**src/rtl/instr_fetch_decode_pkg.sv**
```systemverilog
// instr_fetch_decode_pkg: opcodes, instruction field positions and FSM states for the fetch/decode stage
package instr_fetch_decode_pkg;
    localparam logic [1:0] OP_LI   = 2'b00;
    localparam logic [1:0] OP_ADDI = 2'b01;
    localparam logic [1:0] OP_NOP  = 2'b10;
    localparam logic [1:0] OP_HALT = 2'b11;
    localparam int OP_HI  = 15;
    localparam int OP_LO  = 14;
    localparam int RD_HI  = 13;
    localparam int RD_LO  = 11;
    localparam int RS_HI  = 10;
    localparam int RS_LO  = 8;
    localparam int IMM_HI = 7;
    localparam int IMM_LO = 0;
    typedef enum logic [1:0] {IDLE, RUN, HALT} state_t;
endpackage

```
**src/rtl/instr_fetch_decode_mem.sv**
```systemverilog
// instr_mem: program store with synchronous write and combinational read; contents survive reset
module instr_mem #(
    parameter int DEPTH = 16,
    parameter int AW = 4
) (
    input  logic          clk,
    input  logic          we,
    input  logic [AW-1:0] waddr,
    input  logic [15:0]   wdata,
    input  logic [AW-1:0] raddr,
    output logic [15:0]   rdata
);
    logic [15:0] mem [DEPTH];
    always_ff @(posedge clk)
        if (we) mem[waddr] <= wdata;
    assign rdata = mem[raddr];
endmodule

```
**src/rtl/instr_fetch_decode.sv**
```systemverilog
// instr_fetch_decode: load/run/halt FSM, PC and IR, with combinational li/addi/nop/halt decode
module instr_fetch_decode
    import instr_fetch_decode_pkg::*;
#(
    parameter int IMEM_DEPTH = 16,
    localparam int AW = $clog2(IMEM_DEPTH)
) (
    input  logic          clk,
    input  logic          rst_n,
    input  logic          Prog_We,
    input  logic [AW-1:0] Prog_Addr,
    input  logic [15:0]   Prog_Data,
    input  logic          Start,
    input  logic          Stall,
    output logic          ALUSrc,
    output logic [2:0]    Read_Reg,
    output logic [2:0]    Write_Reg,
    output logic [7:0]    Imm_Data,
    output logic          RegWrite,
    output logic          Instr_Valid,
    output logic [AW-1:0] PC,
    output logic          Halted
);
    state_t        state, state_next;
    logic [AW-1:0] pc_next;
    logic [15:0]   ir, ir_next, rdata;
    logic          valid, valid_next;
    logic [1:0]    op;

    instr_mem #(.DEPTH(IMEM_DEPTH), .AW(AW)) u_mem (
        .clk(clk),
        .we(Prog_We & (state == IDLE)),
        .waddr(Prog_Addr),
        .wdata(Prog_Data),
        .raddr(PC),
        .rdata(rdata)
    );

    always_ff @(posedge clk or negedge rst_n)
        if (!rst_n) begin
            state <= IDLE;
            PC    <= '0;
            ir    <= '0;
            valid <= 1'b0;
        end else begin
            state <= state_next;
            PC    <= pc_next;
            ir    <= ir_next;
            valid <= valid_next;
        end

    // A fetched halt parks PC on its own address; a stall freezes everything.
    always_comb begin
        state_next = state;
        pc_next    = PC;
        ir_next    = ir;
        valid_next = valid;
        if (state == RUN) begin
            if (!Stall) begin
                ir_next    = rdata;
                valid_next = 1'b1;
                if (rdata[OP_HI:OP_LO] == OP_HALT) state_next = HALT;
                else pc_next = PC + 1'b1;
            end
        end else begin
            if (state == HALT) valid_next = 1'b0;
            if (Start) begin
                state_next = RUN;
                pc_next    = '0;
            end
        end
    end

    assign op          = ir[OP_HI:OP_LO];
    assign ALUSrc      = op == OP_ADDI;
    assign Imm_Data    = ir[IMM_HI:IMM_LO];
    assign Read_Reg    = ir[RS_HI:RS_LO];
    assign Write_Reg   = ir[RD_HI:RD_LO];
    assign RegWrite    = valid & (op == OP_LI | op == OP_ADDI);
    assign Instr_Valid = valid;
    assign Halted      = state == HALT;
endmodule

```
**config.mk**
```make
export PLATFORM = ihp-sg13g2
export DESIGN_NAME = instr_fetch_decode
export DESIGN_NICKNAME = d
export VERILOG_FILES = /design/src/rtl/instr_fetch_decode_pkg.sv /design/src/rtl/instr_fetch_decode_mem.sv /design/src/rtl/instr_fetch_decode.sv
export SDC_FILE = /design/constraint.sdc
export NUM_CORES = 1
export LEC_CHECK = 0
export BUFFER_PORTS_ARGS = -buffer_cell sg13g2_buf_2
export CORE_ASPECT_RATIO = 1.4
export CORE_MARGIN = 25
export CORE_UTILIZATION = 46
export DETAILED_ROUTE_END_ITERATION = 12
export PLACE_DENSITY = 0.69
export SETUP_SLACK_MARGIN = 0.3
export SYNTH_ARGS = -nofsm -noshare
export SYNTH_HDL_FRONTEND = slang
export SYNTH_SLANG_ARGS = --single-unit
```
**constraint.sdc**
```tcl
create_clock -name clk -period 1.5 [get_ports clk]
set_clock_uncertainty 0.1 [all_clocks]
set_input_delay 0.3 -clock clk [delete_from_list [all_inputs] [get_ports clk]]
set_output_delay 0.3 -clock clk [all_outputs]
set_load 0.02 [all_outputs]
```
==> impl_metrics.yaml, run 1 <==
run:
  maxCapViolCount: 0
finish:
  final_cell_area_mm2: 0.0306
  fraction_of_final_layout_cells_sized_beyond_drive_strength_1_pct: 19.2
  finish.net_count: 1393
  utilization_after_layout_pct: 58.8
  layout.filler_cells: 2470
  syn2layout_area_growth_pct: 25.8
  final_cells: 1372
  n_antenna_cell: 0
route:
  post_drt_via_cell_ratio: 5.89
  avgRoutedWirePerCell_um: 32.7
  drc: 0
  detail_route.iter0.violations: 358
  wl_metal4_um: 583
  wl_metal3_um: 19400
  wl_metal2_um: 24900
  postRouteWirelength_um: 44900
  drt_pass1_iterations: 4
  detailroute.via_count: 8078
  antenna_left: 0
sta:
  number_of_max_fanout_violations_in_the_final_report: 0
  finalMaxSlewViolations: 0
  post-route-min-period_ns: 1.38
  endpoints_failing_hold: 0
  timing.fmax_mhz: 725
  holdWs_ns: 0.111
  unrepaired_setup_endpoints_after_global_routing: "yes"
  max-slew-margin-rel_pct: 90.8
  finalCritPeriodShare_pct: 92.0
  worst_pin_slew_ns: 0.231
  fin_ws_ns: 0.120
  setup_viol_count_final: 0
placed_design:
  post-place-cells: 1276
  final_hpwl_dp_um: 32500
  post-place-ws_ns: -0.0739
  port-buffer-count: 46
  post_dp_cell_area_mm2: 0.0268
  gpl.final_weighted_congestion: 0.460
synthesis:
  synth_seq_area_share_pct: 56.1
  mean_syn_cell_area_um2: 26.0
  synth-warning-count: 1
  syn_inst: 935
  synth_area_mm2: 0.0243
  area_share_of_the_leading_cell_type_in_the_synthesized_netlist_pct: 56.1
  synth.top_cells.by_area: "dfrbpq_1 (56%), mux2_1 (21%), mux4_1 (8.0%)"
  yosys.cell_count.top_type: "mux2_1"
  synth-main-ff-cell: "dfrbpq_1"
  postSynthRegisterBits: 279
  synth_area_leader_cell: "dfrbpq_1"
  synthDistinctLibCells: 32
  synthTopCellsByCount: "mux2_1 (287), dfrbpq_1 (279), buf_1 (53)"
critical_path:
  cp-start-kind: "flip-flop"
  timing.critical_path.to_type: "flip-flop"
  worst-endpoint-arrival_ns: 1.45
  required_ns: 1.57
  worst-setup-path-type: "reg -> reg"
  cp_max_fo: 8
die:
  initial_core_utilization_pct: 46.8
  chipHeight_um: 322
  die_width_um: 244
  core_region_area_mm2: 0.0520
  num_tap_cells: 0
  die_area_mm2: 0.0788
  io_pins: 47
  core.rowCount: 71
hold_path:
  min-delay-path-class: "in -> reg"
cts:
  cts_inserted_buffers: 44
  clock_sink_count: 279
  tritoncts_clock_tree: "done"
  htree_num_levels: 3
  cts-root-to-sink-buffers: 3
  cts.clk_slew.worst_paths_ns: 0.03
  clockRootBuffer: "buf_8"
  source_to_sink_clock_delay_at_the_later_pin_of_the_worst_skew_pair_ns: 0.31
  hold_buffers: 0
global_route:
  antenna_found_initial: 0
  grt_pass1_vias: 8757
  grt_first_pass_wirelength_um: 66300
  all_layer_gr_usage_pct: 7.50
  grt_start_max_net_pins: 9
  global_route.overflow_total: 0
pwr:
  cellLeakagePower_uw: 1.60
  max-vdd-ir-drop_v: 0.0152
  power-per-cell-area_mw_per_mm2: 776
run_status:
  run_status: "complete, no violations"
where the power goes:
group	switching, uW	total [uW]	internal (uW)
Combinational	2350	5850	3500
Clock	2220	6520	4300
Sequential	302	11400	11100
Total	4870	23800	18900
per-layer routing:
metal	GRT usage, %	part of all wire (%)	vias to the layer above
Metal1	-	-	4223
Metal2	18.7	56	3766
Metal3	11.9	43	89
Metal4	0	1.3	0
Metal5	0	0	-
layout by cell type, fill, tap and decap left out, types with 2 or more instances in the layout:
cell type    n
o21ai_1     40
nand2b_1     4
mux4_1      51
a21oi_2      9
nor3_2       5
buf_4        6
mux2_1     287
tiehi      256
nor2_1      20
buf_1       80
nand3b_1    11
nor3_1       2
a21oi_1     12
nand2_2     12
buf_2       69
buf_16      65
buf_8       74
a22oi_1      2
inv_1       15
dfrbpq_2     6
inv_2        2
dfrbpq_1   273
nor2b_2      4
nor2_2       8
nand2_1     32
nand3_1      9
a221oi_1     7
or2_1        4
area by class of cell:
type / instances / area [um2] / share of cell area (%)
inverter: 17 / 109 / 0.355
clock buffer: 49 / 2030 / 6.62
clock inverter: 1 / 5.44 / 0.0178
multi-input combinational: 525 / 8990 / 29.3
sequential: 279 / 13700 / 44.7
tie: 256 / 1860 / 6.07
timing repair buffer: 245 / 3960 / 12.9
worst max-delay path, cell delays in order, from the launching register on:
cell      delay [ns]
dfrbpq_2        0.24
buf_8           0.13
buf_1           0.08
buf_2           0.10
mux4_1          0.23
mux2_1          0.14
o21ai_1         0.12
o21ai_1         0.10
registers in the layout, summed over array words and instances (netlist names):
name / cells
PC: 4
u_mem.mem: 256
state: 2
ir: 16
Instr_Valid: 1
timing repair:
action,4_1_cts,5_1_grt
setup endpoints to repair,283,284
hold endpoints to repair,0,0
resized for setup,107,38
pin swaps,28,17
setup buffers,28,18
cells by family after synthesis:
| logic type | Yosys count | synth area share, % |
|---|---|---|
| AO/OA/AOI/OAI | 72 | 2.97 |
| other | 1 | 0.0298 |
| flip-flops | 279 | 56.1 |
| buffers and inverters | 130 | 7.31 |
| AND/OR/NAND/NOR | 115 | 4.18 |
| multiplexers | 338 | 29.4 |
through the flow:
stage / total power (uW) / setup TNS, ns
5_1_grt: 24500 / 0
4_1_cts: 23500 / 0
6_report: 23800 / 0
2_1_floorplan: 15200 / 0
3_5_place_dp: 16500 / -3.38
3_3_place_gp: 16500 / -2.85
path summary, 6_finish.rpt:
| kind | end | startpoint | slack, ns | cells after the start |
|---|---|---|---|---|
| max reg2reg | ir[0] | PC[2] | 0.12 | 7 |
| max | ir[0] | PC[2] | 0.12 | 7 |
| min in group asynchronous | ir[8] | rst_n | 0.15 | 1 |
| min reg2reg | ir[3] | ir[3] | 0.18 | 2 |
| min | u_mem.mem[8][14] | Prog_Data[14] | 0.11 | 2 |
| max in group asynchronous | ir[0] | rst_n | 0.89 | 2 |
Power figures use the tool's default switching activity.
==> run 2, diff against run 1 <==
Settings changed: CORE_UTILIZATION 46 to 40, PLACE_DENSITY 0.69 to 0.62.
==> impl_metrics.yaml, run 2 (same netlist as run 1, synthesis figures left out) <==
run_status:
  run_status: "complete, no violations"
sta:
  fin_ws_ns: 0.0832
  finalCritPeriodShare_pct: 94.5
  setup_viol_count_final: 0
  number_of_max_fanout_violations_in_the_final_report: 0
  holdWs_ns: 0.143
  post-route-min-period_ns: 1.42
  unrepaired_setup_endpoints_after_global_routing: "yes"
  worst_pin_slew_ns: 0.255
  endpoints_failing_hold: 0
  timing.fmax_mhz: 706
  max-slew-margin-rel_pct: 89.8
  finalMaxSlewViolations: 0
global_route:
  grt_pass1_vias: 8707
  all_layer_gr_usage_pct: 6.87
  grt_first_pass_wirelength_um: 67500
  grt_start_max_net_pins: 9
  global_route.overflow_total: 0
  antenna_found_initial: 0
pwr:
  max-vdd-ir-drop_v: 0.0143
  power-per-cell-area_mw_per_mm2: 801
  cellLeakagePower_uw: 2.07
route:
  drc: 0
  postRouteWirelength_um: 45700
  antenna_left: 0
  detail_route.iter0.violations: 368
  detailroute.via_count: 8001
  drt_pass1_iterations: 5
  post_drt_via_cell_ratio: 5.87
  avgRoutedWirePerCell_um: 33.6
cts:
  source_to_sink_clock_delay_at_the_later_pin_of_the_worst_skew_pair_ns: 0.27
  cts.clk_slew.worst_paths_ns: 0.02
  clock_sink_count: 279
  clockRootBuffer: "buf_16"
  cts_inserted_buffers: 44
  tritoncts_clock_tree: "done"
  cts-root-to-sink-buffers: 3
  htree_num_levels: 3
placed_design:
  post-place-cells: 1259
  gpl.final_weighted_congestion: 0.461
  post_dp_cell_area_mm2: 0.0266
  final_hpwl_dp_um: 33500
  port-buffer-count: 46
  post-place-ws_ns: -0.0847
critical_path:
  critPathBufInv: 4
  reg2reg_depth: 9
  setup.reg_to_reg.worst_slack_ns: 0.08
  critical_path.reg2reg.startpoint: "PC[2]"
  critical_path.slowest_cell: "dfrbpq_2"
  cp-start-kind: "flip-flop"
  cp_cell_sequence: "buf_2, buf_8, buf_2, buf_2, mux2_1, o21ai_1, a221oi_1, o21ai_1, o21ai_1"
  timing.critical_path.depth: 9
  cp_max_fo: 6
  worst_setup_path_startpoint: "PC[2]"
  timing.critical_path.to_type: "flip-flop"
  critPathTopFamily: "compound AO/OA/AOI/OAI gates"
  cpPeakStageDelay_ns: 0.22
  timing.critical_path.to: "ir[2]"
  r2r-end: "ir[2]"
  required_ns: 1.55
  worst-setup-path-type: "reg -> reg"
  worst-endpoint-arrival_ns: 1.46
finish:
  fraction_of_final_layout_cells_sized_beyond_drive_strength_1_pct: 18.7
  layout_top_registers: "u_mem.mem: 256 flops, ir: 16 flops, PC: 4 flops"
  largest_register_ff_count: 256
  layout.cells.most_common: "mux2_1"
  regArea_mm2: 0.0137
  utilization_after_layout_pct: 51.3
  finish.net_count: 1383
  final_cells: 1362
  syn2layout_area_growth_pct: 25.9
  n_antenna_cell: 0
  mostFrequentLayoutCells: "mux2_1 (287), dfrbpq_1 (273), tiehi (256), buf_1 (78), buf_16 (75)"
  final_cell_area_mm2: 0.0307
  max_flop_register: "u_mem.mem"
  multi_input_gate_area_in_the_final_layout_mm2: 0.00897
  layout.filler_cells: 3121
die:
  die_area_mm2: 0.0884
  num_tap_cells: 0
  core_region_area_mm2: 0.0597
  chipHeight_um: 342
  initial_core_utilization_pct: 40.8
  core.rowCount: 76
  io_pins: 47
  die_width_um: 259
run:
  maxCapViolCount: 0
hold_path:
  min-delay-path-class: "in -> reg"
[run 2: worst min-delay path by stage]
stage | start | endpoint | cells after the start
floorplan | ir[1] | ir[1] | 2
global placement | ir[3] | ir[3] | 2
detailed placement | ir[3] | ir[3] | 2
CTS | Prog_Data[10] | u_mem.mem[1][10] | 2
global route | Prog_Data[12] | u_mem.mem[9][12] | 2
finish | Prog_Data[10] | u_mem.mem[1][10] | 2
[run 2: final cells by class]
class | instances | share of cell area (%)
repair buffers | 235 | 12.4
multi-input cells | 525 | 29.3
clock buffers | 49 | 7.25
inverters | 17 | 0.379
tie cells | 256 | 6.06
flip-flops and latches | 279 | 44.6
clock inverters | 1 | 0.0178
[run 2: power breakdown]
group / internal (uW) / total [uW] / switching (uW)
Sequential: 11100 / 11400 / 279
Clock: 4750 / 7070 / 2310
Combinational: 3750 / 6130 / 2380
[run 2: what timing repair did]
item | CTS | global route
pin swaps | 13 | 20
resized for setup | 104 | 48
endpoints found under the setup margin | 281 | 282
hold buffers | 0 | 0
setup buffers | 35 | 18
[run 2: metrics by stage]
step / power (uW) / setup TNS (ns)
after floorplan: 15200 / 0
after global placement: 16400 / -3.40
after detailed placement: 16400 / -3.05
after CTS: 24100 / 0
after global routing: 25300 / 0
final: 24600 / 0
[run 2: worst register-to-register path: stages (launching register included)]
cell      delay (ns)
dfrbpq_2        0.22
buf_2           0.10
buf_8           0.08
buf_2           0.08
buf_2           0.11
mux2_1          0.17
o21ai_1         0.09
a221oi_1        0.11
o21ai_1         0.15
o21ai_1         0.08
[run 2: metal layers]
layer	wire (um)	vias up	GRT usage, %
Metal5	25	-	0
Metal4	569	2	0.121
Metal3	19100	90	10.5
Metal2	26000	3704	17.6
Metal1	-	4205	-
==> run 3, diff against run 2 <==
Settings changed: ABC_AREA set to 1, CORE_UTILIZATION 40 to 61, PLACE_DENSITY 0.62 to 0.87.
==> impl_metrics.yaml, run 3 <==
run_status:
  run_status: "finished with violations"
  failed_checks: "setup timing"
route:
  drc: 0
  top_signal_layer_used: "Metal5"
  antenna_left: 0
  wl_metal4_um: 30300
  wl_metal3_um: 43100
  detailroute.via_count: 17400
  postRouteWirelength_um: 117000
  post_drt_via_cell_ratio: 8.33
  detail_route.iter0.violations: 3214
  wl_metal2_um: 40200
  drt_pass1_iterations: 7
  avgRoutedWirePerCell_um: 56.0
sta:
  setup_viol_count_final: 81
  post-route-min-period_ns: 1.84
  unrepaired_setup_endpoints_after_global_routing: "yes"
  max-slew-margin-rel_pct: 85.6
  endpoints_failing_hold: 0
  worst_pin_slew_ns: 0.362
  fin_ws_ns: -0.343
  timing.fmax_mhz: 543
  finalCritPeriodShare_pct: 123
  number_of_max_fanout_violations_in_the_final_report: 0
  finalMaxSlewViolations: 0
finish:
  fraction_of_final_layout_cells_sized_beyond_drive_strength_1_pct: 30.1
  final_cells: 2084
  mostFrequentLayoutCells: "o21ai_1 (300), dfrbpq_1 (272), tiehi (256), nand2_1 (235), nand2_2 (174)"
  finish.net_count: 2105
  max_flop_register: "u_mem.mem"
  layout_top_registers: "u_mem.mem: 256 flops, ir: 16 flops, PC: 4 flops"
  regArea_mm2: 0.0137
  layout.cells.most_common: "o21ai_1"
  syn2layout_area_growth_pct: 52.8
  final_cell_area_mm2: 0.0364
  layout.filler_cells: 412
  largest_register_ff_count: 256
  utilization_after_layout_pct: 94.8
  n_antenna_cell: 0
  multi_input_gate_area_in_the_final_layout_mm2: 0.00943
placed_design:
  final_hpwl_dp_um: 41100
  post-place-ws_ns: -0.0201
  post_dp_cell_area_mm2: 0.0272
  gpl.final_weighted_congestion: 0.506
  post-place-cells: 1905
  port-buffer-count: 46
synthesis:
  synth-main-ff-cell: "dfrbpq_1"
  synth_area_leader_cell: "dfrbpq_1"
  synthDistinctLibCells: 28
  mean_syn_cell_area_um2: 15.9
  synth_seq_area_share_pct: 57.4
  postSynthRegisterBits: 279
  synth-warning-count: 1
  yosys.cell_count.top_type: "nand2_1"
  syn_inst: 1496
  synthTopCellsByCount: "nand2_1 (396), o21ai_1 (300), dfrbpq_1 (279)"
  synth_area_mm2: 0.0238
  synth.top_cells.by_area: "dfrbpq_1 (57%), nand2_1 (12%), o21ai_1 (11%)"
  area_share_of_the_leading_cell_type_in_the_synthesized_netlist_pct: 57.4
critical_path:
  required_ns: 1.60
  worst-setup-path-type: "reg -> reg"
  r2r-end: "ir[8]"
  reg2reg_depth: 13
  setup.reg_to_reg.worst_slack_ns: -0.34
  timing.critical_path.to_type: "flip-flop"
  cp-start-kind: "flip-flop"
  cp_max_fo: 7
  worst-endpoint-arrival_ns: 1.94
  critical_path.reg2reg.startpoint: "PC[2]"
  worst_setup_path_startpoint: "PC[2]"
global_route:
  all_layer_gr_usage_pct: 18.8
  grt_first_pass_wirelength_um: 128000
  global_route.overflow_total: 0
  grt_start_max_net_pins: 9
  antenna_found_initial: 0
  grt_pass1_vias: 14700
die:
  chipHeight_um: 284
  num_tap_cells: 0
  die_area_mm2: 0.0616
  io_pins: 47
  die_width_um: 217
  initial_core_utilization_pct: 62.0
  core.rowCount: 61
  core_region_area_mm2: 0.0384
pwr:
  cellLeakagePower_uw: 0.640
  power-per-cell-area_mw_per_mm2: 863
  max-vdd-ir-drop_v: 0.0168
  post-layout-total-power_uw: 31400
cts:
  clockRootBuffer: "buf_8"
  source_to_sink_clock_delay_at_the_later_pin_of_the_worst_skew_pair_ns: 0.33
  hold_buffers: 0
  cts.clk_slew.worst_paths_ns: 0.03
  tritoncts_clock_tree: "done"
  cts-root-to-sink-buffers: 3
  htree_num_levels: 3
  cts_inserted_buffers: 44
  clock_sink_count: 279
hold_path:
  min-delay-path-class: "in -> async"
run:
  maxCapViolCount: 0
[run 3: cell count changes after synthesis, sizes merged, moves of 10 or more]
cell,before,now
nor4,0,15
o21ai,40,300
nor2,28,74
nand4,0,14
nand2,44,409
buf,113,123
a21oi,21,72
mux2,287,0
nand2b,5,27
mux4,51,0
a22oi,2,20
nand3b,11,0
inv,17,90
nand3,9,50
[run 3: report_power, final]
group	internal (uW)	switching (uW)	total (uW)
combinational	3880	6140	10000
clock	4310	2790	7100
sequential	12900	1380	14300
[run 3: kinds of logic (layout without fill, tap and decap cells)]
family	after synthesis	after routing	share of synthesized area, %
compound gates	394	394	15.2
other cells	1	256	0.0305
flops	279	279	57.4
buf+inv	213	546	7.24
simple gates	609	609	20.1
[run 3: area by class of cell]
class,instances,area share (%)
clock inverter,1,0.0150
timing repair buffer,406,24.3
multi-input combinational,1003,25.9
clock buffer,49,5.57
sequential,279,37.6
inverter,90,1.54
tie,256,5.10
[run 3: stage by stage]
step / hold slack (ns) / setup TNS (ns)
2_1_floorplan: 0.166 / 0
5_1_grt: 0.119 / -6.44
6_report: 0.147 / -4.77
4_1_cts: 0.0919 / 0
3_5_place_dp: 0.179 / -0.0263
3_3_place_gp: 0.175 / 0
[run 3: how the worst max path moves through the flow]
stage	to	depth (start not counted)
2_1_floorplan	PC[0]	12
3_3_place_gp	u_mem.mem[10][1]	8
3_5_place_dp	u_mem.mem[10][0]	8
4_1_cts	PC[0]	11
5_1_grt	ir[8]	13
6_report	ir[8]	13
[run 3: what timing repair did]
| action | 4_1_cts | 5_1_grt |
|---|---|---|
| cloned | 0 | 0 |
| pin swaps | 69 | 70 |
| setup endpoints to repair | 278 | 285 |
| resized for setup | 427 | 291 |
| setup buffers | 64 | 65 |
| endpoints found under the hold margin | 0 | 0 |
[run 3: per-layer routing]
layer / GRT usage (%) / up-vias
Metal5: 0.179 / -
Metal4: 8.90 / 476
Metal3: 24.1 / 2937
Metal2: 45.4 / 7897
Metal1: - / 6044
[run 3: worst max-delay path, stage by stage (launching register included)]
cell and delay (ns):
dfrbpq_2 0.24, buf_2 0.11, buf_8 0.09, buf_8 0.08, nor2_2 0.04, buf_8 0.10, inv_8 0.05, buf_8 0.08
nor2_2 0.04, nor4_2 0.24, nand3_1 0.27, nand2_2 0.13, nand2_2 0.08, nand2_1 0.05
